Note: the PDK is modified. The flow below ran on IHP SG13G2 with a modified .lib file, in which the cells' delays, pin capacitances and power were randomly rescaled. The results are therefore not those of the original IHP SG13G2. The other PDK files (.lef, .gds, wire RC) are unchanged.

===== config.mk =====
export PLATFORM = ihp-sg13g2
export DESIGN_NAME = ghost_swarm_unit_flat
export DESIGN_NICKNAME = d
export VERILOG_FILES = /design/src/rtl/ghost_swarm_if.sv /design/src/rtl/ghost_swarm_unit.sv /design/src/flat_wrapper.sv
export SDC_FILE = /design/constraint.sdc
export NUM_CORES = 1
export LEC_CHECK = 0
export ABC_AREA = 1
export BUFFER_PORTS_ARGS = -buffer_cell sg13g2_buf_2
export CAP_MARGIN = 40
export CORE_ASPECT_RATIO = 0.5
export CORE_MARGIN = 24
export CORE_UTILIZATION = 23
export DETAILED_ROUTE_END_ITERATION = 10
export LIB_FILES = /design/modified/sg13g2_stdcell_typ_1p20V_25C.lib
export PLACE_DENSITY = 0.47
export SLEW_MARGIN = 10
export SYNTH_ARGS = -nofsm -noshare
export SYNTH_HDL_FRONTEND = slang
export SYNTH_SLANG_ARGS = --single-unit

===== constraint.sdc =====
create_clock -name clk -period 2.79 [get_ports clk]
set_clock_uncertainty 0.1 [all_clocks]
set_input_delay 0.4185 -clock clk [delete_from_list [all_inputs] [get_ports clk]]
set_output_delay 0.4185 -clock clk [all_outputs]
set_load 0.005 [all_outputs]

===== src/rtl/ghost_swarm_if.sv =====
// Bus between the pixel counter / collision logic and the ghost swarm.
// Handshake: there is no valid/ready. startOfFrame is a one-cycle strobe,
// collision is a per-ghost one-cycle pulse, and the pixel coordinates are a
// free-running stream sampled every clock. Each pixel result appears on the
// outputs exactly one clock after its pxl_x/pxl_y.
interface ghost_swarm_if #(
    parameter int N_GHOSTS = 4
);
    logic                      startOfFrame;
    logic                      freeze;
    logic [N_GHOSTS-1:0]       collision;
    logic [10:0]               pxl_x;
    logic [10:0]               pxl_y;
    logic [11:0]               wheel;

    logic                      Draw;
    logic [2:0]                ghost_idx;
    logic [9:0]                local_x;
    logic [8:0]                local_y;
    logic [9:0]                theta;
    logic [3:0]                Red;
    logic [3:0]                Green;
    logic [3:0]                Blue;
    // Two bits of life-cycle state per ghost, ghost i at [2*i +: 2].
    logic [2*N_GHOSTS-1:0]     ghost_state;

    modport master (
        output startOfFrame, freeze, collision, pxl_x, pxl_y, wheel,
        input  Draw, ghost_idx, local_x, local_y, theta, Red, Green, Blue, ghost_state
    );

    modport slave (
        input  startOfFrame, freeze, collision, pxl_x, pxl_y, wheel,
        output Draw, ghost_idx, local_x, local_y, theta, Red, Green, Blue, ghost_state
    );
endinterface


===== src/rtl/ghost_swarm_unit.sv =====
// Multi-ghost sprite engine. Each ghost bounces around the playfield and runs
// an ALIVE/HIT/DEAD/RESPAWN life cycle driven by collision pulses. The pixel
// path picks the lowest-index ghost covering the current pixel and registers
// its index, sprite-local coordinates and colour. theta is a frame-stable
// rotation angle derived from the wheel input.
module ghost_swarm_unit #(
    parameter int          N_GHOSTS     = 4,
    parameter int          W            = 64,
    parameter int          H            = 64,
    parameter int          X_MIN        = 0,
    parameter int          X_MAX        = 639,
    parameter int          Y_MIN        = 0,
    parameter int          Y_MAX        = 479,
    parameter int          SPEED_X      = 2,
    parameter int          SPEED_Y      = 1,
    parameter int          SPAWN_X0     = 32,
    parameter int          SPAWN_STEP   = 128,
    parameter int          FLASH_FRAMES = 16,
    parameter int          DEAD_FRAMES  = 60,
    parameter int          WHEEL_MUL    = 34,
    parameter logic [11:0] COLOR        = 12'hF0F
) (
    input  logic          clk,
    input  logic          resetN,
    ghost_swarm_if.slave  bus
);

    typedef enum logic [1:0] {
        ST_ALIVE   = 2'd0,
        ST_HIT     = 2'd1,
        ST_DEAD    = 2'd2,
        ST_RESPAWN = 2'd3
    } life_t;

    // Positions live in 12-bit signed space so a step past X_MIN/Y_MIN shows
    // up as a negative number instead of wrapping.
    localparam logic signed [11:0] X_LO    = 12'(X_MIN);
    localparam logic signed [11:0] X_HI    = 12'(X_MAX - W + 1);
    localparam logic signed [11:0] Y_LO    = 12'(Y_MIN);
    localparam logic signed [11:0] Y_HI    = 12'(Y_MAX - H + 1);
    localparam logic signed [11:0] SPD_X   = 12'(SPEED_X);
    localparam logic signed [11:0] SPD_Y   = 12'(SPEED_Y);
    localparam logic signed [11:0] W_S     = 12'(W);
    localparam logic signed [11:0] H_S     = 12'(H);
    localparam logic signed [11:0] SPAWN_Y = 12'(Y_MIN + 16);
    localparam logic [7:0]         FLASH_LAST = 8'(FLASH_FRAMES - 1);
    localparam logic [7:0]         DEAD_LAST  = 8'(DEAD_FRAMES - 1);

    logic                 frame_tick;
    logic signed [11:0]   px;
    logic signed [11:0]   py;

    logic [N_GHOSTS-1:0]  hit;
    logic [9:0]           lx_w  [N_GHOSTS];
    logic [8:0]           ly_w  [N_GHOSTS];
    logic [11:0]          rgb_w [N_GHOSTS];
    logic [2*N_GHOSTS-1:0] state_dbg;

    assign frame_tick = bus.startOfFrame & ~bus.freeze;
    assign px = signed'({1'b0, bus.pxl_x});
    assign py = signed'({1'b0, bus.pxl_y});

    for (genvar g = 0; g < N_GHOSTS; g++) begin : g_ghost
        localparam logic signed [11:0] SPAWN_X = 12'(SPAWN_X0 + g * SPAWN_STEP);
        localparam bit                 VX_NEG0 = (g % 2) != 0;

        life_t              st;
        logic signed [11:0] x;
        logic signed [11:0] y;
        logic               vx_neg;
        logic               vy_neg;
        logic [7:0]         cnt;
        logic signed [11:0] nx;
        logic signed [11:0] ny;

        assign nx = vx_neg ? (x - SPD_X) : (x + SPD_X);
        assign ny = vy_neg ? (y - SPD_Y) : (y + SPD_Y);

        // Life cycle, frame counter and bouncing motion of this ghost.
        always_ff @(posedge clk or negedge resetN) begin
            if (!resetN) begin
                st     <= ST_ALIVE;
                x      <= SPAWN_X;
                y      <= SPAWN_Y;
                vx_neg <= VX_NEG0;
                vy_neg <= 1'b0;
                cnt    <= '0;
            end else begin
                case (st)
                    ST_ALIVE: begin
                        // A collision wins over the frame's move.
                        if (bus.collision[g]) begin
                            st  <= ST_HIT;
                            cnt <= '0;
                        end else if (frame_tick) begin
                            if (nx < X_LO) begin
                                x      <= X_LO;
                                vx_neg <= 1'b0;
                            end else if (nx > X_HI) begin
                                x      <= X_HI;
                                vx_neg <= 1'b1;
                            end else begin
                                x <= nx;
                            end
                            if (ny < Y_LO) begin
                                y      <= Y_LO;
                                vy_neg <= 1'b0;
                            end else if (ny > Y_HI) begin
                                y      <= Y_HI;
                                vy_neg <= 1'b1;
                            end else begin
                                y <= ny;
                            end
                        end
                    end
                    ST_HIT: begin
                        if (frame_tick) begin
                            if (cnt == FLASH_LAST) begin
                                st  <= ST_DEAD;
                                cnt <= '0;
                            end else begin
                                cnt <= cnt + 8'd1;
                            end
                        end
                    end
                    ST_DEAD: begin
                        if (frame_tick) begin
                            if (cnt == DEAD_LAST) begin
                                st  <= ST_RESPAWN;
                                cnt <= '0;
                            end else begin
                                cnt <= cnt + 8'd1;
                            end
                        end
                    end
                    default: begin
                        st     <= ST_ALIVE;
                        x      <= SPAWN_X;
                        y      <= SPAWN_Y;
                        vx_neg <= VX_NEG0;
                        vy_neg <= 1'b0;
                        cnt    <= '0;
                    end
                endcase
            end
        end

        assign hit[g] = ((st == ST_ALIVE) || (st == ST_HIT)) &&
                        (px >= x) && (px < x + W_S) &&
                        (py >= y) && (py < y + H_S);
        assign lx_w[g]  = 10'(px - x);
        assign ly_w[g]  = 9'(py - y);
        // Bit 2 of the HIT counter toggles every four frames: the flash.
        assign rgb_w[g] = ((st == ST_HIT) && cnt[2]) ? 12'hFFF : COLOR;
        assign state_dbg[2*g +: 2] = st;
    end

    logic        win;
    logic [2:0]  win_idx;
    logic [9:0]  win_lx;
    logic [8:0]  win_ly;
    logic [11:0] win_rgb;

    // Priority select: scanning downward lets the lowest hitting index win.
    always_comb begin
        win     = 1'b0;
        win_idx = '0;
        win_lx  = '0;
        win_ly  = '0;
        win_rgb = '0;
        for (int i = N_GHOSTS - 1; i >= 0; i--) begin
            if (hit[i]) begin
                win     = 1'b1;
                win_idx = 3'(i);
                win_lx  = lx_w[i];
                win_ly  = ly_w[i];
                win_rgb = rgb_w[i];
            end
        end
    end

    logic        draw_q;
    logic [2:0]  idx_q;
    logic [9:0]  lx_q;
    logic [8:0]  ly_q;
    logic [11:0] rgb_q;
    logic [9:0]  theta_q;

    // Registered pixel outputs; everything is zero when no ghost covers the pixel.
    always_ff @(posedge clk or negedge resetN) begin
        if (!resetN) begin
            draw_q <= 1'b0;
            idx_q  <= '0;
            lx_q   <= '0;
            ly_q   <= '0;
            rgb_q  <= '0;
        end else begin
            draw_q <= win;
            idx_q  <= win_idx;
            lx_q   <= win_lx;
            ly_q   <= win_ly;
            rgb_q  <= win_rgb;
        end
    end

    // Rotation angle, sampled once per frame so it stays stable while drawing.
    always_ff @(posedge clk or negedge resetN) begin
        if (!resetN) begin
            theta_q <= '0;
        end else if (bus.startOfFrame) begin
            theta_q <= 10'(({6'b0, bus.wheel} * 18'(WHEEL_MUL)) >> 7);
        end
    end

    assign bus.Draw        = draw_q;
    assign bus.ghost_idx   = idx_q;
    assign bus.local_x     = lx_q;
    assign bus.local_y     = ly_q;
    assign bus.Red         = rgb_q[11:8];
    assign bus.Green       = rgb_q[7:4];
    assign bus.Blue        = rgb_q[3:0];
    assign bus.theta       = theta_q;
    assign bus.ghost_state = state_dbg;

endmodule


===== src/flat_wrapper.sv =====
// flat-port wrapper written by rule: the top's interface ports become plain ports
module ghost_swarm_unit_flat 
#(
    parameter int          N_GHOSTS     = 4,
    parameter int          W            = 64,
    parameter int          H            = 64,
    parameter int          X_MIN        = 0,
    parameter int          X_MAX        = 639,
    parameter int          Y_MIN        = 0,
    parameter int          Y_MAX        = 479,
    parameter int          SPEED_X      = 2,
    parameter int          SPEED_Y      = 1,
    parameter int          SPAWN_X0     = 32,
    parameter int          SPAWN_STEP   = 128,
    parameter int          FLASH_FRAMES = 16,
    parameter int          DEAD_FRAMES  = 60,
    parameter int          WHEEL_MUL    = 34,
    parameter logic [11:0] COLOR        = 12'hF0F
)
  (clk, resetN, bus_startOfFrame, bus_freeze, bus_collision, bus_pxl_x, bus_pxl_y, bus_wheel, bus_Draw, bus_ghost_idx, bus_local_x, bus_local_y, bus_theta, bus_Red, bus_Green, bus_Blue, bus_ghost_state);
  ghost_swarm_if #(.N_GHOSTS(N_GHOSTS)) bus_i ();
  input  logic clk;
  input  logic resetN;
  input wire logic [$bits(bus_i.startOfFrame)-1:0] bus_startOfFrame;
  input wire logic [$bits(bus_i.freeze)-1:0] bus_freeze;
  input wire logic [$bits(bus_i.collision)-1:0] bus_collision;
  input wire logic [$bits(bus_i.pxl_x)-1:0] bus_pxl_x;
  input wire logic [$bits(bus_i.pxl_y)-1:0] bus_pxl_y;
  input wire logic [$bits(bus_i.wheel)-1:0] bus_wheel;
  output wire logic [$bits(bus_i.Draw)-1:0] bus_Draw;
  output wire logic [$bits(bus_i.ghost_idx)-1:0] bus_ghost_idx;
  output wire logic [$bits(bus_i.local_x)-1:0] bus_local_x;
  output wire logic [$bits(bus_i.local_y)-1:0] bus_local_y;
  output wire logic [$bits(bus_i.theta)-1:0] bus_theta;
  output wire logic [$bits(bus_i.Red)-1:0] bus_Red;
  output wire logic [$bits(bus_i.Green)-1:0] bus_Green;
  output wire logic [$bits(bus_i.Blue)-1:0] bus_Blue;
  output wire logic [$bits(bus_i.ghost_state)-1:0] bus_ghost_state;
  assign bus_i.startOfFrame = bus_startOfFrame;
  assign bus_i.freeze = bus_freeze;
  assign bus_i.collision = bus_collision;
  assign bus_i.pxl_x = bus_pxl_x;
  assign bus_i.pxl_y = bus_pxl_y;
  assign bus_i.wheel = bus_wheel;
  assign bus_Draw = bus_i.Draw;
  assign bus_ghost_idx = bus_i.ghost_idx;
  assign bus_local_x = bus_i.local_x;
  assign bus_local_y = bus_i.local_y;
  assign bus_theta = bus_i.theta;
  assign bus_Red = bus_i.Red;
  assign bus_Green = bus_i.Green;
  assign bus_Blue = bus_i.Blue;
  assign bus_ghost_state = bus_i.ghost_state;
  ghost_swarm_unit #(.N_GHOSTS(N_GHOSTS), .W(W), .H(H), .X_MIN(X_MIN), .X_MAX(X_MAX), .Y_MIN(Y_MIN), .Y_MAX(Y_MAX), .SPEED_X(SPEED_X), .SPEED_Y(SPEED_Y), .SPAWN_X0(SPAWN_X0), .SPAWN_STEP(SPAWN_STEP), .FLASH_FRAMES(FLASH_FRAMES), .DEAD_FRAMES(DEAD_FRAMES), .WHEEL_MUL(WHEEL_MUL), .COLOR(COLOR)) u_core (.clk(clk), .resetN(resetN), .bus(bus_i));
endmodule

===== ihp-sg13g2_excerpts/config.mk =====
# Excerpt of ihp-sg13g2/config.mk
# A value set with ?= is a default, which the design's own settings replace.
export DONT_USE_CELLS += \
sg13g2_lgcp_1 \
sg13g2_sighold \
sg13g2_slgcp_1 \
sg13g2_dfrbp_2
export CORE_MARGIN ?= 17.5
export PLACE_DENSITY ?= 0.65
export MIN_ROUTING_LAYER    ?= Metal2
export MAX_ROUTING_LAYER    ?= Metal5

===== ihp-sg13g2_excerpts/tech.lef =====
# Excerpt of ihp-sg13g2/lef/sg13g2_tech.lef
LAYER Metal2
  TYPE ROUTING ;
  DIRECTION VERTICAL ;
  PITCH 0.48 ;
  WIDTH 0.20 ;
END Metal2
LAYER Metal3
  TYPE ROUTING ;
  DIRECTION HORIZONTAL ;
  PITCH 0.42 ;
  WIDTH 0.20 ;
END Metal3
LAYER Metal4
  TYPE ROUTING ;
  DIRECTION VERTICAL ;
  PITCH 0.48 ;
  WIDTH 0.20 ;
END Metal4
LAYER Metal5
  TYPE ROUTING ;
  DIRECTION HORIZONTAL ;
  PITCH 0.42 ;
  WIDTH 0.20 ;
END Metal5
# Excerpt of ihp-sg13g2/lef/sg13g2_stdcell.lef
SITE CoreSite
  CLASS CORE ;
  SIZE 0.48 BY 3.78 ;
END CoreSite

===== ihp-sg13g2_excerpts/setRC.tcl =====
# Excerpt of ihp-sg13g2/setRC.tcl
# Resistance in kohm and capacitance in pF, per um of wire. Final timing uses extracted values instead.
set_layer_rc -layer Metal2 -resistance 2.53519E-03 -capacitance 1.69121E-04
set_layer_rc -layer Metal3 -resistance 1.54329E-03 -capacitance 1.82832E-04
set_layer_rc -layer Metal4 -resistance 6.31424E-04 -capacitance 1.66454E-04
set_layer_rc -layer Metal5 -resistance 6.84051E-04 -capacitance 8.57431E-05
set_wire_rc -signal -resistance 2.07259E-03 -capacitance 1.73072E-04
set_wire_rc -clock -resistance 2.48603E-03 -capacitance 1.44812E-04

===== ihp-sg13g2_excerpts/modified/cells.lib =====
/* Modified .lib (not the original IHP SG13G2 values) */
/* An excerpt, not the whole library; the values are the modified ones that the flow read. It holds,
   for a selection of cell families, the type with the most total area after synthesis of the first
   run. Some cells of the worst setup path after synthesis of the first run are included. Some of
   that path's arcs have their delay table, with only the index points near the path's slews and
   loads. Of an arc's conditions, only those that set its delay on the path are kept. Further tables
   are examples, with their first few index points only. Everything else is left out. */
/* /design/modified/sg13g2_stdcell_typ_1p20V_25C.lib (modified) */
library (sg13g2_stdcell_typ_1p20V_25C) {
  delay_model : table_lookup;
  capacitive_load_unit (1,pf);
  leakage_power_unit : "1pW";
  time_unit : "1ns";
  voltage_unit : "1V";
  input_threshold_pct_fall : 50;
  input_threshold_pct_rise : 50;
  nom_voltage : 1.2;
  output_threshold_pct_fall : 50;
  output_threshold_pct_rise : 50;
  slew_lower_threshold_pct_fall : 20;
  slew_lower_threshold_pct_rise : 20;
  slew_upper_threshold_pct_fall : 80;
  slew_upper_threshold_pct_rise : 80;
  power_lut_template (POWER_7x7ds1) {
    variable_1 : input_transition_time;
    variable_2 : total_output_net_capacitance;
  }
  lu_table_template (TIMING_DELAY_7x7ds1) {
    variable_1 : input_net_transition;
    variable_2 : total_output_net_capacitance;
  }
  power_lut_template (passive_POWER_7x1ds1) {
    variable_1 : input_transition_time;
  }
  cell (sg13g2_a21oi_1) {
    area : 9.072;
    cell_leakage_power : 162.557;
    pin (Y) {
      direction : "output";
      function : "!((A1*A2)+B1)";
      max_capacitance : 0.3;
    }
    pin (A1) {
      direction : "input";
      capacitance : 0.00349615;
    }
    pin (A2) {
      direction : "input";
      capacitance : 0.00353741;
    }
    pin (B1) {
      direction : "input";
      capacitance : 0.00333882;
    }
  }
  cell (sg13g2_a221oi_1) {
    area : 14.5152;
    pin (Y) {
      direction : "output";
      function : "!((A1*A2)+(B1*B2)+C1)";
      max_capacitance : 0.3;
      timing () {
        related_pin : "B2";
        timing_sense : negative_unate;
        timing_type : combinational;
        when : "(A1 * !A2 * B1 * !C1)";
        cell_rise (TIMING_DELAY_7x7ds1) {
          index_1 ("0.0186, 0.0966, 0.174");
          index_2 ("0.001, 0.0234");
          values ( \
            "0.0912356, 0.260865", \
            "0.115827, 0.286951", \
            "0.133866, 0.30969" \
          );
        }
      }
    }
    pin (A1) {
      direction : "input";
      capacitance : 0.0034412;
    }
    pin (A2) {
      direction : "input";
      capacitance : 0.00348287;
    }
    pin (B1) {
      direction : "input";
      capacitance : 0.00339245;
    }
    pin (B2) {
      direction : "input";
      capacitance : 0.00350388;
    }
    pin (C1) {
      direction : "input";
      capacitance : 0.00331284;
    }
  }
  cell (sg13g2_and2_1) {
    area : 9.072;
    pin (X) {
      direction : "output";
      function : "(A*B)";
      max_capacitance : 0.3;
      timing () {
        related_pin : "A";
        timing_sense : positive_unate;
        timing_type : combinational;
        cell_rise (TIMING_DELAY_7x7ds1) {
          index_1 ("0.0186, 0.0966, 0.174");
          index_2 ("0.001, 0.0234");
          values ( \
            "0.0603307, 0.122925", \
            "0.0896234, 0.153103", \
            "0.108846, 0.173077" \
          );
        }
      }
    }
    pin (A) {
      direction : "input";
      capacitance : 0.00272054;
    }
    pin (B) {
      direction : "input";
      capacitance : 0.00271365;
    }
  }
  cell (sg13g2_and3_1) {
    area : 12.7008;
    cell_leakage_power : 158.395;
    pin (X) {
      direction : "output";
      function : "(A*B*C)";
      max_capacitance : 0.3;
    }
    pin (A) {
      direction : "input";
      capacitance : 0.00271322;
    }
    pin (B) {
      direction : "input";
      capacitance : 0.00269042;
    }
    pin (C) {
      direction : "input";
      capacitance : 0.00269905;
    }
  }
  cell (sg13g2_buf_1) {
    area : 7.2576;
    cell_leakage_power : 140.103;
    pin (X) {
      direction : "output";
      function : "A";
      max_capacitance : 0.3;
    }
    pin (A) {
      direction : "input";
      capacitance : 0.00199178;
    }
  }
  cell (sg13g2_buf_4) {
    area : 14.5152;
    pin (X) {
      direction : "output";
      function : "A";
      max_capacitance : 1.2;
      timing () {
        related_pin : "A";
        timing_sense : positive_unate;
        timing_type : combinational;
        cell_rise (TIMING_DELAY_7x7ds1) {
          index_1 ("0.0186, 0.0966, 0.174");
          index_2 ("0.001, 0.0936");
          values ( \
            "0.0609419, 0.125966", \
            "0.0968033, 0.162844", \
            "0.122179, 0.190347" \
          );
        }
      }
    }
    pin (A) {
      direction : "input";
      capacitance : 0.00325789;
    }
  }
  cell (sg13g2_dfrbpq_1) {
    area : 48.9888;
    cell_leakage_power : 714.722;
    pin (Q) {
      direction : "output";
      function : "IQ";
      max_capacitance : 0.3;
      timing () {
        related_pin : "CLK";
        timing_sense : non_unate;
        timing_type : rising_edge;
        cell_rise (TIMING_DELAY_7x7ds1) {
          index_1 ("0.0186, 0.0966, 0.174");
          index_2 ("0.001, 0.0234");
          values ( \
            "0.12036, 0.170598", \
            "0.14929, 0.199971", \
            "0.169055, 0.219643" \
          );
        }
      }
    }
    pin (CLK) {
      direction : "input";
      capacitance : 0.00268659;
      internal_power () {
        rise_power (passive_POWER_7x1ds1) {
          index_1 ("0.0186, 0.0966, 0.174");
          values ( \
            "0.0127038, 0.0122596, 0.0122899" \
          );
        }
      }
    }
    pin (D) {
      direction : "input";
      capacitance : 0.00137703;
    }
    pin (RESET_B) {
      direction : "input";
      capacitance : 0.00493406;
    }
    ff (IQ,IQN) {
      clear : "RESET_B'";
      clocked_on : "CLK";
      next_state : "D";
    }
  }
  cell (sg13g2_inv_1) {
    area : 5.4432;
    cell_leakage_power : 70.5636;
    pin (Y) {
      direction : "output";
      function : "!(A)";
      max_capacitance : 0.3;
      timing () {
        related_pin : "A";
        timing_sense : negative_unate;
        timing_type : combinational;
        cell_fall (TIMING_DELAY_7x7ds1) {
          index_1 ("0.0186, 0.0966");
          index_2 ("0.001, 0.0234, 0.039");
          values ( \
            "0.0165036, 0.059883, 0.0884846", \
            "0.0329379, 0.0978155, 0.12905" \
          );
        }
      }
    }
    pin (A) {
      direction : "input";
      capacitance : 0.00232263;
    }
  }
  cell (sg13g2_nand2_1) {
    area : 7.2576;
    cell_leakage_power : 129.993;
    pin (Y) {
      direction : "output";
      function : "!(A*B)";
      max_capacitance : 0.3;
      internal_power () {
        related_pin : "B";
        rise_power (POWER_7x7ds1) {
          index_1 ("0.0186, 0.0966");
          index_2 ("0.001, 0.0234");
          values ( \
            "0.00314577, 0.0033837", \
            "0.00289975, 0.00316417" \
          );
        }
      }
    }
    pin (A) {
      direction : "input";
      capacitance : 0.0032611;
    }
    pin (B) {
      direction : "input";
      capacitance : 0.00336528;
    }
  }
  cell (sg13g2_nand2b_1) {
    area : 9.072;
    pin (Y) {
      direction : "output";
      function : "!(!A_N*B)";
      max_capacitance : 0.3;
      timing () {
        related_pin : "A_N";
        timing_sense : positive_unate;
        timing_type : combinational;
        cell_rise (TIMING_DELAY_7x7ds1) {
          index_1 ("0.0186, 0.0966");
          index_2 ("0.001, 0.0234");
          values ( \
            "0.0276076, 0.0623084", \
            "0.0452838, 0.0802871" \
          );
        }
      }
    }
    pin (A_N) {
      direction : "input";
      capacitance : 0.00253366;
    }
    pin (B) {
      direction : "input";
      capacitance : 0.00341867;
    }
  }
  cell (sg13g2_nor2_1) {
    area : 7.2576;
    cell_leakage_power : 128.531;
    pin (Y) {
      direction : "output";
      function : "!(A+B)";
      max_capacitance : 0.3;
      internal_power () {
        related_pin : "B";
        rise_power (POWER_7x7ds1) {
          index_1 ("0.0186, 0.0966, 0.174");
          index_2 ("0.001, 0.0234");
          values ( \
            "0.00358554, 0.00425618", \
            "0.00345164, 0.0038496", \
            "0.00369898, 0.0038141" \
          );
        }
      }
    }
    pin (A) {
      direction : "input";
      capacitance : 0.00334475;
    }
    pin (B) {
      direction : "input";
      capacitance : 0.00321097;
    }
  }
  cell (sg13g2_nor2_2) {
    area : 10.8864;
    pin (Y) {
      direction : "output";
      function : "!(A+B)";
      max_capacitance : 0.3;
      timing () {
        related_pin : "A";
        timing_sense : negative_unate;
        timing_type : combinational;
        cell_rise (TIMING_DELAY_7x7ds1) {
          index_1 ("0.0186, 0.0966");
          index_2 ("0.001, 0.0234, 0.039");
          values ( \
            "0.0232428, 0.0626598, 0.0894204", \
            "0.0370096, 0.0807698, 0.108" \
          );
        }
      }
    }
    pin (A) {
      direction : "input";
      capacitance : 0.00638365;
    }
    pin (B) {
      direction : "input";
      capacitance : 0.00616475;
    }
  }
  cell (sg13g2_o21ai_1) {
    area : 9.072;
    cell_leakage_power : 153.234;
    pin (Y) {
      direction : "output";
      function : "!((A1+A2)*B1)";
      max_capacitance : 0.3;
      timing () {
        related_pin : "A1";
        timing_sense : negative_unate;
        timing_type : combinational;
        cell_rise (TIMING_DELAY_7x7ds1) {
          index_1 ("0.0186, 0.0966, 0.174");
          index_2 ("0.001, 0.0234, 0.039");
          values ( \
            "0.0474575, 0.158775, 0.234999", \
            "0.0676973, 0.181783, 0.258207", \
            "0.0808576, 0.201473, 0.278177" \
          );
        }
      }
    }
    pin (A1) {
      direction : "input";
      capacitance : 0.00343898;
    }
    pin (A2) {
      direction : "input";
      capacitance : 0.00340741;
    }
    pin (B1) {
      direction : "input";
      capacitance : 0.00327382;
    }
  }
  cell (sg13g2_or2_1) {
    area : 9.072;
    cell_leakage_power : 112.597;
    pin (X) {
      direction : "output";
      function : "(A+B)";
      max_capacitance : 0.3;
      timing () {
        related_pin : "A";
        timing_sense : positive_unate;
        timing_type : combinational;
        cell_rise (TIMING_DELAY_7x7ds1) {
          index_1 ("0.0186, 0.0966");
          index_2 ("0.001, 0.0234, 0.039");
          values ( \
            "0.0496027, 0.10766, 0.145881", \
            "0.0823068, 0.140825, 0.179092" \
          );
        }
      }
    }
    pin (A) {
      direction : "input";
      capacitance : 0.00207375;
    }
    pin (B) {
      direction : "input";
      capacitance : 0.00192958;
    }
  }
  cell (sg13g2_tielo) {
    area : 7.2576;
    cell_leakage_power : 69.9961;
    pin (L_LO) {
      direction : "output";
      function : "0";
    }
  }
  cell (sg13g2_xnor2_1) {
    area : 14.5152;
    cell_leakage_power : 338.895;
    pin (Y) {
      direction : "output";
      function : "!(A^B)";
      max_capacitance : 0.3;
      timing () {
        related_pin : "A";
        timing_sense : non_unate;
        timing_type : combinational;
        cell_rise (TIMING_DELAY_7x7ds1) {
          index_1 ("0.0186, 0.0966");
          index_2 ("0.001, 0.0234");
          values ( \
            "0.0522203, 0.178958", \
            "0.0786603, 0.20984" \
          );
        }
      }
    }
    pin (A) {
      direction : "input";
      capacitance : 0.00556557;
    }
    pin (B) {
      direction : "input";
      capacitance : 0.00503743;
    }
  }
}

The following results are with the modified .lib, not the original.
; Cells and area after synthesis of the first run, for the excerpt's cell types
[synth_cells_by_type]
columns = cell, count, total_area_um2
row1 = dfrbpq_1, 146, 7152.4
row2 = nand2_1, 731, 5305.3
row3 = nor2_1, 243, 1763.6
row4 = inv_1, 227, 1235.6
row5 = xnor2_1, 68, 987.0
row6 = nand2b_1, 98, 889.1
row7 = o21ai_1, 92, 834.6
row8 = buf_1, 84, 609.6
row9 = buf_4, 29, 420.9
row10 = a21oi_1, 38, 344.7
row11 = nor2_2, 17, 185.1
row12 = a221oi_1, 5, 72.6
row13 = or2_1, 6, 54.4
row14 = and3_1, 4, 50.8
row15 = and2_1, 5, 45.4
row16 = tielo, 1, 7.3
row17 = other types (18), 496, 5433.6
row18 = all cells, 2290, 25392.0

; Cell delays on the worst setup path before layout of the first run
; No wires, ideal clock.
[synth_path_start]
path_type = in2reg
input_arrival_ns = 0.4185
[synth_arcs]
columns = cell, pins, edges, input_slew_ns, load_pF, cell_delay_ns, t_out_ns
row1 = buf_2, A -> X, rise -> rise, 0.0000, 0.0273, 0.0751, 0.4936
row2 = inv_1, A -> Y, rise -> fall, 0.0566, 0.0263, 0.0839, 0.5775
row3 = a221oi_1, B2 -> Y, fall -> rise, 0.0748, 0.0027, 0.1221, 0.6996
row4 = and2_1, A -> X, rise -> rise, 0.0903, 0.0035, 0.0943, 0.7939
row5 = nand2_1, B -> Y, rise -> fall, 0.0279, 0.0033, 0.0252, 0.8191
row6 = nand2b_1, B -> Y, fall -> rise, 0.0169, 0.0036, 0.0174, 0.8366
row7 = nand2b_1, B -> Y, rise -> fall, 0.0151, 0.0064, 0.0316, 0.8682
row8 = nor2_2, A -> Y, fall -> rise, 0.0275, 0.0136, 0.0473, 0.9155
row9 = buf_4, A -> X, rise -> rise, 0.0436, 0.0352, 0.0966, 1.0121
row10 = nand3_1, B -> Y, rise -> fall, 0.0450, 0.0032, 0.0402, 1.0523
row11 = nand2_1, B -> Y, fall -> rise, 0.0316, 0.0026, 0.0188, 1.0711
row12 = nand2b_1, A_N -> Y, rise -> rise, 0.0140, 0.0033, 0.0302, 1.1012
row13 = nand2_1, A -> Y, rise -> fall, 0.0161, 0.0032, 0.0205, 1.1217
row14 = nand2_1, A -> Y, fall -> rise, 0.0167, 0.0014, 0.0123, 1.1340
[synth_path_end]
t_arrival_ns = 1.1340
t_required_ns = 2.6032
slack_ns = 1.4692

The following results are with the modified .lib, not the original.
==> impl.org, run 1 <==
** Die
- Chip width :: roughly 520 µm
- For this configuration, the core starts out at a cell density of 23.5%.
- The flow inserted 0 tap cells.
- The floorplan has 61 rows.
- Chip height :: 283 µm
- The die covers 147,000 µm².
- In this run the count of I/O pins placed on the die edge is 95.
- The total area inside the core boundary comes to 108,000 µm².

** Worst setup path
- Data on the critical path arrives at its endpoint at around 1.6 ns.
- In this run the worst path has a maximum fanout of 8.
- Kind of end point of the critical path :: register
- Worst Setup Start Kind :: input pin
- Start-to-end type of the worst setup path :: in -> reg
- For the worst setup path, the data required time is between 2 and 3 ns.

** Clock tree
- Clock slew at the register clock pins of the worst setup and hold paths :: roughly 0.020 ns
- The H-tree was split into 5 levels.
- The number of hold buffers added after CTS was 0.
- Post-CTS timing repair inserted 0 buffers for setup.
- At the later pin of the worst-skew pair, clock insertion delay measures 0.24 ns.
- Maximum number of buffers from clock root to sink :: 3
- CTS-repair resized insts :: 0
- Clock Sinks :: 146
- TritonCTS clock tree :: built
- Cts bufs inserted :: roughly 50
- Master cell of the clock root buffer :: sg13g2_buf_16

** STA
- RSZ-0062 raised after global routing :: false
- For the final routed database, the setup TNS stands at 0 ns.
- Setup violations remaining at the end of the flow were counted as 0.
- The max-slew violation count was 0.
- The number of hold violations in the final report was 0.
- Based on the critical path, the design can be clocked at up to 629 MHz.
- Number of max-fanout violations in the final report :: 1
- At the pin with the least slew margin, the transition time is 0.274 ns.
- Subtracting the final worst setup slack from the clock period gives approximately 1.6 ns.
- In this run the tightest slew margin relative to its limit is 89.1%.
- The worst path uses 57.0% of the clock period.

** Drt
- Amount of wire on Metal4 after detailed routing :: between 1000 and 1500 µm
- WL final :: 59,300 µm
- Wire segments on Metal3 add up to 26,000 µm in the final route.
- Drt wl/cell :: 25.4 µm
- After the first detailed-routing iteration, the DRC count stood at 519.
- After detailed routing, the wire length on Metal2 is 32,300 µm.
- DR vias :: 13,200
- Once detail routing completed, the nets flagged for antenna violations numbered 0.
- For this run, design rule violations remaining after detail routing come to 0.
- Initial DRT Pass Iterations :: 4
- Per-cell via count in the routed design :: 5.64

** Final layout
- Fraction of final layout cells sized beyond drive strength 1 :: 8.94%
- Fill cell total of the finished layout :: 7,735
- Leading cell types in the layout, fill and taps excluded :: sg13g2_nand2_1, sg13g2_nor2_1, sg13g2_inv_1, sg13g2_nand3_1, sg13g2_dfrbpq_1
- Area added between synthesis and finish :: 6.13%
- Post-route insts no fill :: 2,339
- The library cell used most frequently in the layout, excluding fill and tap cells, is sg13g2_nand2_1.
- Inserted Diodes :: 0
- Fin nets :: 2,369

** Placed design
- Once detailed placement completed, the half-perimeter wirelength came to 49,300 µm.
- Routability-driven placement finished with a final weighted congestion of 0.447.
- Cell count after placement :: 2,276
- Port Buf Inserts :: 86

** Synth
- In this run, synthesis produced a sequential element count of 146.
- The synthesized design spends more area on one cell type than any other, namely sg13g2_dfrbpq_1.
- The synthesized netlist occupies a cell area of 25,400 µm².
- Post-synthesis average cell area :: 11.1 µm²
- For this run, the number of Yosys warnings is 1.
- Part of the Yosys area used for sequential elements :: between 20% and 30%
- Number of instances in the synthesized netlist :: 2,290
- Top cell type's share of synthesized area :: 28.2%
- Synth top area cells :: sg13g2_dfrbpq_1, sg13g2_nand2_1, sg13g2_nor2_1
- Unique cell type count in the Yosys netlist :: 34

** Global route
- The number of antenna violations at the first check in global routing was 0.
- First-pass GRT wire length :: about 90,000 µm
- Entering global routing, the biggest net connects 17 pins.
- Tot GR Track Use :: 5.23%
- Number of global-route vias before repair :: 13,300
- For this run the aggregate overflow at the end of global routing stands at 0.

** Power
- The clock network burns a little under a third of the power.
- VDD sags by at most 24.1 mV.
- Cell internal power was estimated by the tool at 8570 µW.
- Fraction of power spent switching nets :: roughly 28%
- Switching power summed over all nets :: around 3300 µW
- Power spread over the standard cell area amounts to about 440 nW/µm².
- Logic gate share of total power :: between 30% and 40%
- Relative contribution of sequential cells to total power :: approximately 36%
- The analysis attributes to cell leakage a power of 6.34 µW.

** Hold path
- Class of the tightest hold or removal check :: reg -> reg

** Job
- Across the run, the number of max-cap violations was 0.

** Status
- Status :: finished with violations
- Failing checks :: max-fanout violations
==> area by class of cell <==
type / count / area [µm²] / area share [%]
sequential: 146 / 7150 / 26.5
clock inverter: 14 / 76.2 / 0.283
tie: 8 / 58.1 / 0.215
inverter: 259 / 1490 / 5.51
timing repair buffer: 163 / 1340 / 4.97
clock buffer: 49 / 2220 / 8.25
multi-input combinational: 1700 / 14600 / 54.2
==> Yosys cell counts <==
cell type and instances:
sg13g2_nand3b_1 23, sg13g2_buf_2 44, sg13g2_nand2_1 731, sg13g2_buf_4 29, sg13g2_a21o_1 8, sg13g2_a22oi_1 13, sg13g2_inv_2 27, sg13g2_nand2b_1 98
sg13g2_nor2_2 17, sg13g2_buf_1 84, sg13g2_nor3_1 42, sg13g2_a21oi_1 38, sg13g2_or2_1 6, sg13g2_buf_16 3, sg13g2_buf_8 24, sg13g2_tielo 1
sg13g2_nand2b_2 2, sg13g2_nand3_1 159, sg13g2_nor2b_1 46, sg13g2_a221oi_1 5, sg13g2_nand2_2 20, sg13g2_inv_4 5, sg13g2_o21ai_1 92, sg13g2_and2_1 5
sg13g2_or3_1 1, sg13g2_inv_1 227, sg13g2_nor4_1 9, sg13g2_xor2_1 50, sg13g2_and3_1 4, sg13g2_nor2_1 243, sg13g2_nor2b_2 3, sg13g2_dfrbpq_1 146
sg13g2_nand4_1 17, sg13g2_xnor2_1 68
==> path summary, 6_finish.rpt <==
path	start	cells past startpoint	slack, ns	end
max in group asynchronous	resetN	4	1.63	u_core.g_ghost[0].cnt[3]
setup / recovery	bus_pxl_y[1]	23	1.20	u_core.bus.local_y[1]
min in group asynchronous	resetN	1	0.28	u_core.bus.local_y[3]
setup reg to reg	u_core.g_ghost[1].y[7]	15	1.38	u_core.bus.local_y[1]
hold reg to reg	u_core.bus.theta[2]	2	0.1	u_core.bus.theta[2]
hold / removal	u_core.bus.theta[2]	2	0.1	u_core.bus.theta[2]
==> state kept, by name (all words and copies together) (netlist names) <==
| signal | count |
|---|---|
| u_core.bus.Draw | 1 |
| u_core.bus.ghost_idx | 2 |
| u_core.bus.local_x | 6 |
| u_core.bus.local_y | 6 |
| u_core.bus.theta | 10 |
| u_core.g_ghost.cnt | 32 |
| u_core.g_ghost.st | 8 |
| u_core.g_ghost.vx_neg | 4 |
| u_core.g_ghost.vy_neg | 4 |
| u_core.g_ghost.x | 36 |
| u_core.g_ghost.y | 36 |
| u_core.rgb_q | 1 |
==> per-layer routing <==
layer   share of wire [%]  up-vias  GRT usage [%]
Metal1                  -     7167              -
Metal3                 44      153           8.65
Metal5             0.0084        -              0
Metal4                1.7        2         0.0142
Metal2                 55     5868           12.6
==> critical path, stage by stage <==
cell and delay [ns]:
sg13g2_buf_2 0.06, sg13g2_buf_1 0.12, sg13g2_inv_2 0.05, sg13g2_nand2_1 0.04
sg13g2_nand2_1 0.02, sg13g2_nand2_1 0.04, sg13g2_nand2_1 0.02, sg13g2_nand2_1 0.03
sg13g2_nand2_1 0.02, sg13g2_nand2_1 0.05, sg13g2_nand3_1 0.03, sg13g2_nand3_1 0.07
sg13g2_nand3_1 0.03, sg13g2_nand2_1 0.03, sg13g2_nand2b_1 0.03, sg13g2_nor2b_1 0.05
sg13g2_nand3_1 0.10, sg13g2_inv_4 0.05, sg13g2_buf_1 0.13, sg13g2_buf_1 0.17
sg13g2_nor2_1 0.04, sg13g2_nand2_1 0.02, sg13g2_nand2_1 0.02
==> power by group through the flow <==
| stage | Combinational [µW] | Clock, µW | Sequential (µW) |
|---|---|---|---|
| 2_1_floorplan | 3630 | 0 | 4050 |
| 3_3_place_gp | 3910 | 0 | 4350 |
| 3_5_place_dp | 3910 | 0 | 4350 |
| 4_1_cts | 3930 | 3730 | 4340 |
| 5_1_grt | 4340 | 3840 | 4380 |
| 6_report | 3900 | 3690 | 4320 |
==> kinds of logic (layout without fill, tap and decap cells) <==
kind of cell / after synthesis / count (layout) / share of synthesized area (%)
buf+inv: 443 / 485 / 14.2
simple gates: 1426 / 1426 / 44.9
other cells: 1 / 8 / 0.0286
flops: 146 / 146 / 28.2
compound gates: 156 / 156 / 5.89
xor+xnor: 118 / 118 / 6.75
==> per-stage QoR <==
step | hold WS [ns] | area [µm²] | util, % | setup WS, ns | power [µW]
2_1_floorplan | 0.0912 | 25400 | - | 1.47 | 7680
3_3_place_gp | 0.0955 | 24700 | 22.8 | 0.959 | 8260
3_5_place_dp | 0.0987 | 24700 | 22.8 | 0.948 | 8270
4_1_cts | 0.104 | 26900 | 24.9 | 1.23 | 12000
5_1_grt | 0.118 | 26900 | 24.9 | 1.10 | 12600
6_report | 0.0991 | 26900 | 24.9 | 1.20 | 11900
Note: power is estimated with default switching activity, not from simulation.
==> run 2, diff against run 1 <==
- clock period: 2.79 -> 1.5 ns (I/O delays scaled with it)
The following results are with the modified .lib, not the original.
==> run 2 against run 1 <==
  * The run still ends with max-fanout violations unresolved
  * Sequential power increased by 86%
  * Sequential share of layout area decreased by 0.33 points
  * Clock-buffer cell count unchanged
  * Cell count increased by 1.5%
  * Global-route usage decreased by 0.061 points
  * Setup slack got worse by 0.97 ns
  * Register-to-register slack got worse by 1.1 ns
  * Final area increased by 1.3%
  * Via count increased by 0.26%
  * Flip-flop and latch count unchanged
  * Wire length decreased by 1.1%
  * Critical path depth decreased by 4
  * Critical path type is now reg -> reg
==> impl.org, run 2 (synthesis gave the netlist of run 1 again) <==
** Worst setup path
- Kind of end point of the critical path :: register (unchanged)
- Critical Path, Cell by Cell: xor2_1, nor2_2, nand2b_1, nand2_2, inv_1, nand2_1, nand2_2, inv_2, nand2_2, nand2_2, nand2_1, nand2_1, nand3_1, nand2_1, nand3_1, inv_4, nand2_1, nand2_1, nand2_1 (was buf_2, buf_1, inv_2, nand2_1, nand2_1, nand2_1, nand2_1, nand2_1, nand2_1, nand2_1, nand3_1, nand3_1, nand3_1, nand2_1, nand2b_1, nor2b_1, nand3_1, inv_4, buf_1, buf_1, nor2_1, nand2_1, nand2_1).
- Setup crit start :: u_core.g_ghost[3].vx_neg (was bus_pxl_y[1])
- CP peak stage delay :: 0.20 ns (was 0.17 ns)
- The slowest cell on the critical path is sg13g2_dfrbpq_1 (was sg13g2_buf_1).
- Peak fanout along the critical path :: 6 (was 8)
- Worst r2r src :: u_core.g_ghost[3].vx_neg (was u_core.g_ghost[1].y[7])
- The last element of the critical path is u_core.g_ghost[3].x[8] (was u_core.bus.local_y[1]).
- Worst Setup Start Kind :: register (was input pin)
- The critical path class was reg -> reg (was in -> reg).
- The largest delay contributor family on the critical path was simple AND/OR/NAND/NOR gates (unchanged).
- The cell depth of the worst flop-to-flop path is 19 (was 15).
- Critical path buffers and inverters :: 3 (was 6)
- The number of logic stages on the critical path including buffering was 19 (was 23).
- Most frequent cell on the critical path :: sg13g2_nand2_1 (unchanged)
- Critical Path RT :: 1.55 ns (was 2.84 ns)
- The critical register-to-register path endpoint was u_core.g_ghost[3].x[8] (was u_core.bus.local_y[1]).
- The reg2reg setup slack came to 0.23 ns (was 1.38 ns).
- The data arrival time at the worst-slack endpoint was 1.32 ns (was 1.64 ns).

** Global route
- Number of global-route vias before repair :: 13,400 (was 13,300)
- The total congestion overflow is 0 (unchanged).
- Pin count of the biggest net entering global routing :: 17 (unchanged)
- Tot GR Track Use :: 5.17% (was 5.23%)
- The number of antenna violations at the first check in global routing was 0 (unchanged).
- The wire length of the first global-routing pass is 89,300 µm (was 90,100 µm).

** Power
- The power density of the placed cells is 814 nW/µm² (was 442 nW/µm²).
- VDD IR max :: 33.3 mV (was 24.1 mV)
- The static leakage was 6.31 µW (was 6.34 µW).

** Die
- Number of well taps :: 0 (unchanged)
- The die outline height was 283 µm (unchanged).
- The placeable core region was 108,000 µm² (unchanged).
- Chip width :: 518 µm (unchanged)
- Count of boundary I/O pins :: 95 (unchanged)
- The floorplan die area was 147,000 µm² (unchanged).
- The number of placement rows is 61 (unchanged).
- The initial standard-cell utilization of the core was 23.5% (unchanged).

** Status
- Status :: finished with violations (unchanged)
- Failing checks :: max-fanout violations (unchanged)

** Clock tree
- The number of buffers added to fix hold violations after cts is 0 (unchanged).
- Master cell of the clock root buffer :: sg13g2_buf_16 (unchanged)
- The number of H-tree levels was 5 (unchanged).
- The number of gates resized after cts is 0 (unchanged).
- Clock Sinks :: 146 (unchanged)
- The number of buffers on the longest clock path was 3 (unchanged).
- Clock latency reported for the late side of the worst-skew pair :: 0.24 ns (about the same)
- The post-CTS setup buffer count is 0 (unchanged).
- TritonCTS clock tree :: built (unchanged)
- The clock-pin transition on the worst setup and hold timing paths was 0.02 ns (about the same).
- The number of buffers created by CTS is 49 (unchanged).

** STA
- Final WS setup :: 0.233 ns (was 1.20 ns)
- Actual slew at the worst max-slew pin :: 0.246 ns (was 0.274 ns)
- Minimum period implied by the final worst setup slack :: 1.27 ns
- Setup TNS :: 0 ns (unchanged)
- The number of hold violations in the final report is 0 (unchanged).
- For this run, the top clock speed supported by timing is 789 MHz.
- Of the available clock period, the critical path in the final layout requires 84.5%.
- The number of setup violations in the final report was 0 (unchanged).
- Slew Viols, Final :: 0 (unchanged)
- Number of max-fanout violations in the final report :: 1 (unchanged)
- Worst max-slew margin expressed relative to the limit :: 90.2% (was 89.1%)
- RSZ-0062 raised after global routing :: false (unchanged)

** Drt
- Remaining antenna violation count after routing :: 0 (unchanged)
- Detailed router's first-iteration violation count :: 480 (was 519)
- DR vias :: 13,200 (about the same)
- The total wirelength of the detailed-routed design is 58,700 µm (was 59,300 µm).
- The number of iterations in the first detailed-routing pass was 4 (unchanged).
- The post-detailed-route DRC marker count is 0 (unchanged).
- Drt wl/cell :: 24.7 µm (was 25.4 µm)
- Per-cell via count in the routed design :: 5.57 (was 5.64)

** Placed design
- The pre-CTS setup slack came to 0.0957 ns (was 0.948 ns).
- Port Buf Inserts :: 86 (unchanged)
- RD Place Congestion :: 0.444 (was 0.447)
- The HPWL after detailed placement came to 49,500 µm (was 49,300 µm).

** Final layout
- Fin nets :: 2,404 (was 2,369)
- The share of final-layout standard cells stronger than drive strength 1 was 9.81% (was 8.94%).
- Leading registers by flop count :: u_core.g_ghost.x x36, u_core.g_ghost.y x36, u_core.g_ghost.cnt x32 (unchanged)
- Leading cell types in the layout, fill and taps excluded: sg13g2_nand2_1, sg13g2_nor2_1, sg13g2_inv_1, sg13g2_nand3_1, sg13g2_dfrbpq_1 (unchanged).
- Inserted Diodes :: 0 (unchanged)
- Area added between synthesis and finish :: 7.48% (was 6.13%)
- Fill cell total of the finished layout :: 7,746 (was 7,735)
- The most common cell after layout, fill and taps aside is sg13g2_nand2_1 (unchanged).

** Hold path
- Class of the tightest hold or removal check :: in -> reg (was reg -> reg)

** Job
- The max-capacitance violation count came to 0 (unchanged).
## run 2: changes by cell type in the layout (fill, tap and decap cells not counted)
cell / change
sg13g2_buf_2: +19
sg13g2_buf_1: +11
sg13g2_buf_4: +3
sg13g2_buf_8: +2
## run 2: power breakdown
group	internal (µW)	switching, µW	total [µW]
Clock	5160	1640	6800
Sequential	7370	667	8040
Combinational	3530	3850	7380
## run 2: cell type report
| class | count | area (µm²) | area share [%] |
|---|---|---|---|
| multi-input combinational | 1700 | 14600 | 53.6 |
| inverter | 259 | 1490 | 5.44 |
| sequential | 146 | 7150 | 26.2 |
| tie | 8 | 58.1 | 0.213 |
| clock inverter | 14 | 76.2 | 0.279 |
| clock buffer | 49 | 2220 | 8.14 |
| timing repair buffer | 198 | 1680 | 6.16 |
## run 2: metal layers
layer / routed length, µm / track usage (%) / share of wire [%] / vias up
Metal4: 1040 / 0.0481 / 1.8 / 0
Metal2: 31700 / 12.3 / 54 / 5842
Metal1: - / - / - / 7248
Metal3: 25900 / 8.65 / 44 / 134
Metal5: 0 / 0 / 0 / -
## run 2: per-stage QoR
step	total power, µW	utilization, %	cells	hold WS [ns]	instance area [µm²]
final	22200	25.2	2374	0.0415	27300
after floorplan	14300	-	2297	0.0912	25400
after global placement	15500	23.1	2311	0.0927	25000
after CTS	22400	25.2	2374	0.000886	27300
after global routing	23400	25.2	2374	0.0121	27300
after detailed placement	15500	23.1	2311	0.0941	25000
## run 2: worst min path at each step
stage	cells past startpoint	from	end	slack, ns
after floorplan	2	u_core.bus.theta[9]	u_core.bus.theta[9]	0.09
after CTS	3	bus_startOfFrame	u_core.bus.theta[9]	0.0009
after global placement	2	u_core.bus.theta[9]	u_core.bus.theta[9]	0.09
after global routing	3	bus_pxl_x[0]	u_core.bus.local_x[0]	0.01
after detailed placement	2	u_core.bus.theta[9]	u_core.bus.theta[9]	0.09
final	3	bus_pxl_x[0]	u_core.bus.local_x[0]	0.04
## run 2: worst register-to-register path: cells and delay by family, from the launching register on
family        cells  stage delay [ns]
xor+xnor          1             0.19
buf+inv           3             0.10
flops             1             0.20
simple gates     15             0.58
==> run 3, diff against run 2 <==
- PLACE_DENSITY: 0.47 -> 0.48
- clock period: 1.5 -> 1 ns (I/O delays scaled with it)
The following results are with the modified .lib, not the original.
==> run 3 against run 2 <==
  * The flow finishes with violations (max-fanout violations, negative setup slack)
  * Core utilization grew 7.0 points
  * Combinational power up 110%
  * Final area up 28%
  * Largest cell class unchanged
  * Highest routed layer unchanged
==> impl.org, run 3 (synthesis gave the netlist of run 1 again) <==
** Worst setup path
- CP Data Arrival Time :: 1.18 ns (was 1.32 ns)
- The most common cell type on the critical path is sg13g2_buf_1 (was sg13g2_nand2_1).
- Highest-delay cell along the critical path :: sg13g2_dfrbpq_2 (was sg13g2_dfrbpq_1)
- The critical path class is reg -> reg (unchanged).
- Kind of end point of the critical path :: register (unchanged)
- CP peak stage delay :: 0.15 ns (was 0.20 ns)
- Critical Path RT :: 1.05 ns (was 1.55 ns)
- The sort of element at the start of the critical path was a register (unchanged).
- Critical Path, Cell by Cell :: inv_4, nand2_2, nand2_2, nand2_2, nand2_2, nand2_2, buf_1, buf_1, buf_1, buf_1, buf_1, buf_1, buf_1, buf_1, buf_1, buf_1, nand3_1, nand2_1 (was xor2_1, nor2_2, nand2b_1, nand2_2, inv_1, nand2_1, nand2_2, inv_2, nand2_2, nand2_2, nand2_1, nand2_1, nand3_1, nand2_1, nand3_1, inv_4, nand2_1, nand2_1, nand2_1)
- The largest fanout on the critical path is 3 (was 6).

** STA
- RSZ-0062 raised after global routing: true (was false).
- Slew Viols, Final :: 0 (unchanged)
- The number of hold violations in the final report is 0 (unchanged).
- Worst max-slew margin expressed relative to the limit :: 91.7% (was 90.2%)
- Final Cycle Share :: 113% (was 84.5%)
- The number of setup violations in the final report is 92 (was 0).
- The worst setup margin came to -0.128 ns (was 0.233 ns).
- Number of max-fanout violations in the final report :: 1 (unchanged)
- Minimum period implied by the final worst setup slack :: 1.13 ns (was 1.27 ns)
- FMAX :: 886 MHz (was 789 MHz)
- The actual transition at the worst max-transition pin is 0.209 ns (was 0.246 ns).

** Power
- The largest vdd supply drop was 70.3 mV (was 33.3 mV).
- Static leakage :: 5.85 µW (was 6.31 µW)
- Power per Cell Area :: 1090 nW/µm² (was 814 nW/µm²)
- Final Total Pwr :: 37,900 µW (was 22,200 µW)

** Final layout
- Fraction of final layout cells sized beyond drive strength 1 :: 18.8% (was 9.81%)
- Final standard cell area without fillers :: 34,800 µm² (was 27,300 µm²)
- Inserted Diodes :: 0 (unchanged)
- Leading cell types in the layout, fill and taps excluded: sg13g2_buf_1, sg13g2_nand2_1, sg13g2_inv_1, sg13g2_nor2_1, sg13g2_buf_2 (was sg13g2_nand2_1, sg13g2_nor2_1, sg13g2_inv_1, sg13g2_nand3_1, sg13g2_dfrbpq_1).
- Area added between synthesis and finish :: 37.1% (was 7.48%)
- Fin nets :: 3,171 (was 2,404)
- Leading registers by flop count: u_core.g_ghost.x x36, u_core.g_ghost.y x36, u_core.g_ghost.cnt x32 (unchanged).
- Most frequent standard cell in the layout excluding fill and tap cells :: sg13g2_buf_1 (was sg13g2_nand2_1)

** Drt
- DR vias :: 15,800 (was 13,200)
- The Metal3 routed wirelength is 26,700 µm (was 25,900 µm).
- The post-detailed-route DRC marker count was 0 (unchanged).
- The Metal4 layer wire length in the routed design came to 1190 µm (was 1040 µm).
- The number of nets with antenna violations after routing is 0 (unchanged).
- WL final :: 64,300 µm (was 58,700 µm)
- Wire length the detailed router placed on Metal2 :: 36,400 µm (was 31,700 µm)
- The violation count after the first detailed-routing iteration is 648 (was 480).
- Drt wl/cell :: 20.5 µm (was 24.7 µm)
- Initial DRT Pass Iterations :: 4 (unchanged)
- The detail-routed via count per cell is 5.01 (was 5.57).

** Die
- The die outline height was 283 µm (unchanged).
- The tap cell count is 0 (unchanged).
- Rows :: 61 (unchanged)
- The placeable core region is 108,000 µm² (unchanged).
- The width of the die was 518 µm (unchanged).
- Initial core utilization :: 23.5% (unchanged)
- Die footprint :: 147,000 µm² (unchanged)
- The total I/O pin count came to 95 (unchanged).

** Placed design
- The port buffer count is 86 (unchanged).
- Post-detailed-placement cell area :: 30,100 µm² (was 25,000 µm²)
- The final weighted congestion in routability-driven placement came to 0.445 (was 0.444).
- The HPWL after detailed placement came to 52,200 µm (was 49,500 µm).

** Global route
- The global-route usage over all layers came to 5.65% (was 5.17%).
- Number of global-route vias before repair :: 15,900 (was 13,400)
- Pin count of the biggest net entering global routing :: 17 (unchanged)
- The number of antenna violations at the first check in global routing is 0 (unchanged).
- The wire length of the first global-routing pass came to 99,600 µm (was 89,300 µm).
- The total congestion overflow came to 0 (unchanged).

** Clock tree
- Clock latency reported for the late side of the worst-skew pair :: 0.24 ns (about the same)
- Maximum number of buffers from clock root to sink :: 3 (unchanged)
- The TritonCTS clock tree was built (unchanged).
- Cts bufs inserted :: 49 (unchanged)
- The number of H-tree levels came to 5 (unchanged).
- Master cell of the clock root buffer :: sg13g2_buf_16 (unchanged)
- The clock-pin transition on the worst setup and hold timing paths is 0.02 ns (about the same).
- Clock Sinks :: 146 (unchanged)

** Status
- Status: finished with violations (unchanged).
- Failing checks :: max-fanout violations, negative setup slack (was max-fanout violations)

** Job
- The max-capacitance violation count is 0 (unchanged).

** Hold path
- The kind of path behind the tightest hold check is in -> reg (unchanged).
-- run 3: layer usage --
layer | share of wire, % | GRT usage, %
Metal5 | 0 | 0
Metal4 | 1.8 | 0.0368
Metal3 | 42 | 8.98
Metal2 | 57 | 14.1
-- run 3: final timing paths --
path,startpoint,endpoint,slack (ns),cells after the start
max,u_core.g_ghost[0].y[1],u_core.bus.local_y[2],-0.13,18
min,bus_startOfFrame,u_core.bus.theta[9],0.06,4
max reg2reg,u_core.g_ghost[0].y[1],u_core.bus.local_y[2],-0.13,18
min reg2reg,u_core.bus.theta[9],u_core.bus.theta[9],0.10,2
max in group asynchronous,resetN,u_core.g_ghost[3].y[5],0.21,5
min in group asynchronous,resetN,u_core.g_ghost[3].x[8],0.17,2
-- run 3: final cells by class --
class                   count  area [µm²]
clock buffers              50        2230
clock inverters            14        76.2
fillers                  7521       73400
inverters                 259        1590
multi-input cells        1700       15300
flip-flops and latches    146        7210
tie cells                   8        58.1
repair buffers            965        8350
-- run 3: timing repair --
item	CTS	global route
hold buffers	4	0
setup buffers	171	31
hold endpoints to repair	4	0
gates cloned	0	0
endpoints found under the setup margin	96	112
pin swaps	78	57
resized for setup	151	97
-- run 3: stage by stage --
| step | util (%) | hold WS (ns) | cells | TNS, ns | setup slack (ns) |
|---|---|---|---|---|---|
| detailed placement | 27.8 | 0.0935 | 2902 | -11.30 | -0.258 |
| global placement | 27.8 | 0.0922 | 2901 | -10.63 | -0.247 |
| finish | 32.2 | 0.0638 | 3142 | -4.62 | -0.128 |
| CTS | 31.7 | 0.0299 | 3119 | -4.20 | -0.0863 |
| global route | 32.2 | 0.0486 | 3142 | -13.25 | -0.199 |
| floorplan | - | 0.0912 | 2297 | -0.385 | -0.0334 |
-- run 3: worst max-delay path: cells and delay by family (launching register included) --
| kind | cells | cell delay, ns |
|---|---|---|
| AND/OR/NAND/NOR | 7 | 0.17 |
| flip-flops | 1 | 0.15 |
| buffers and inverters | 11 | 0.62 |
-- run 3: report_power, final --
group          internal [µW]  switching, µW  total (µW)
registers              11100            764       11900
logic                   8440           7250       15700
clock network           7750           2530       10300
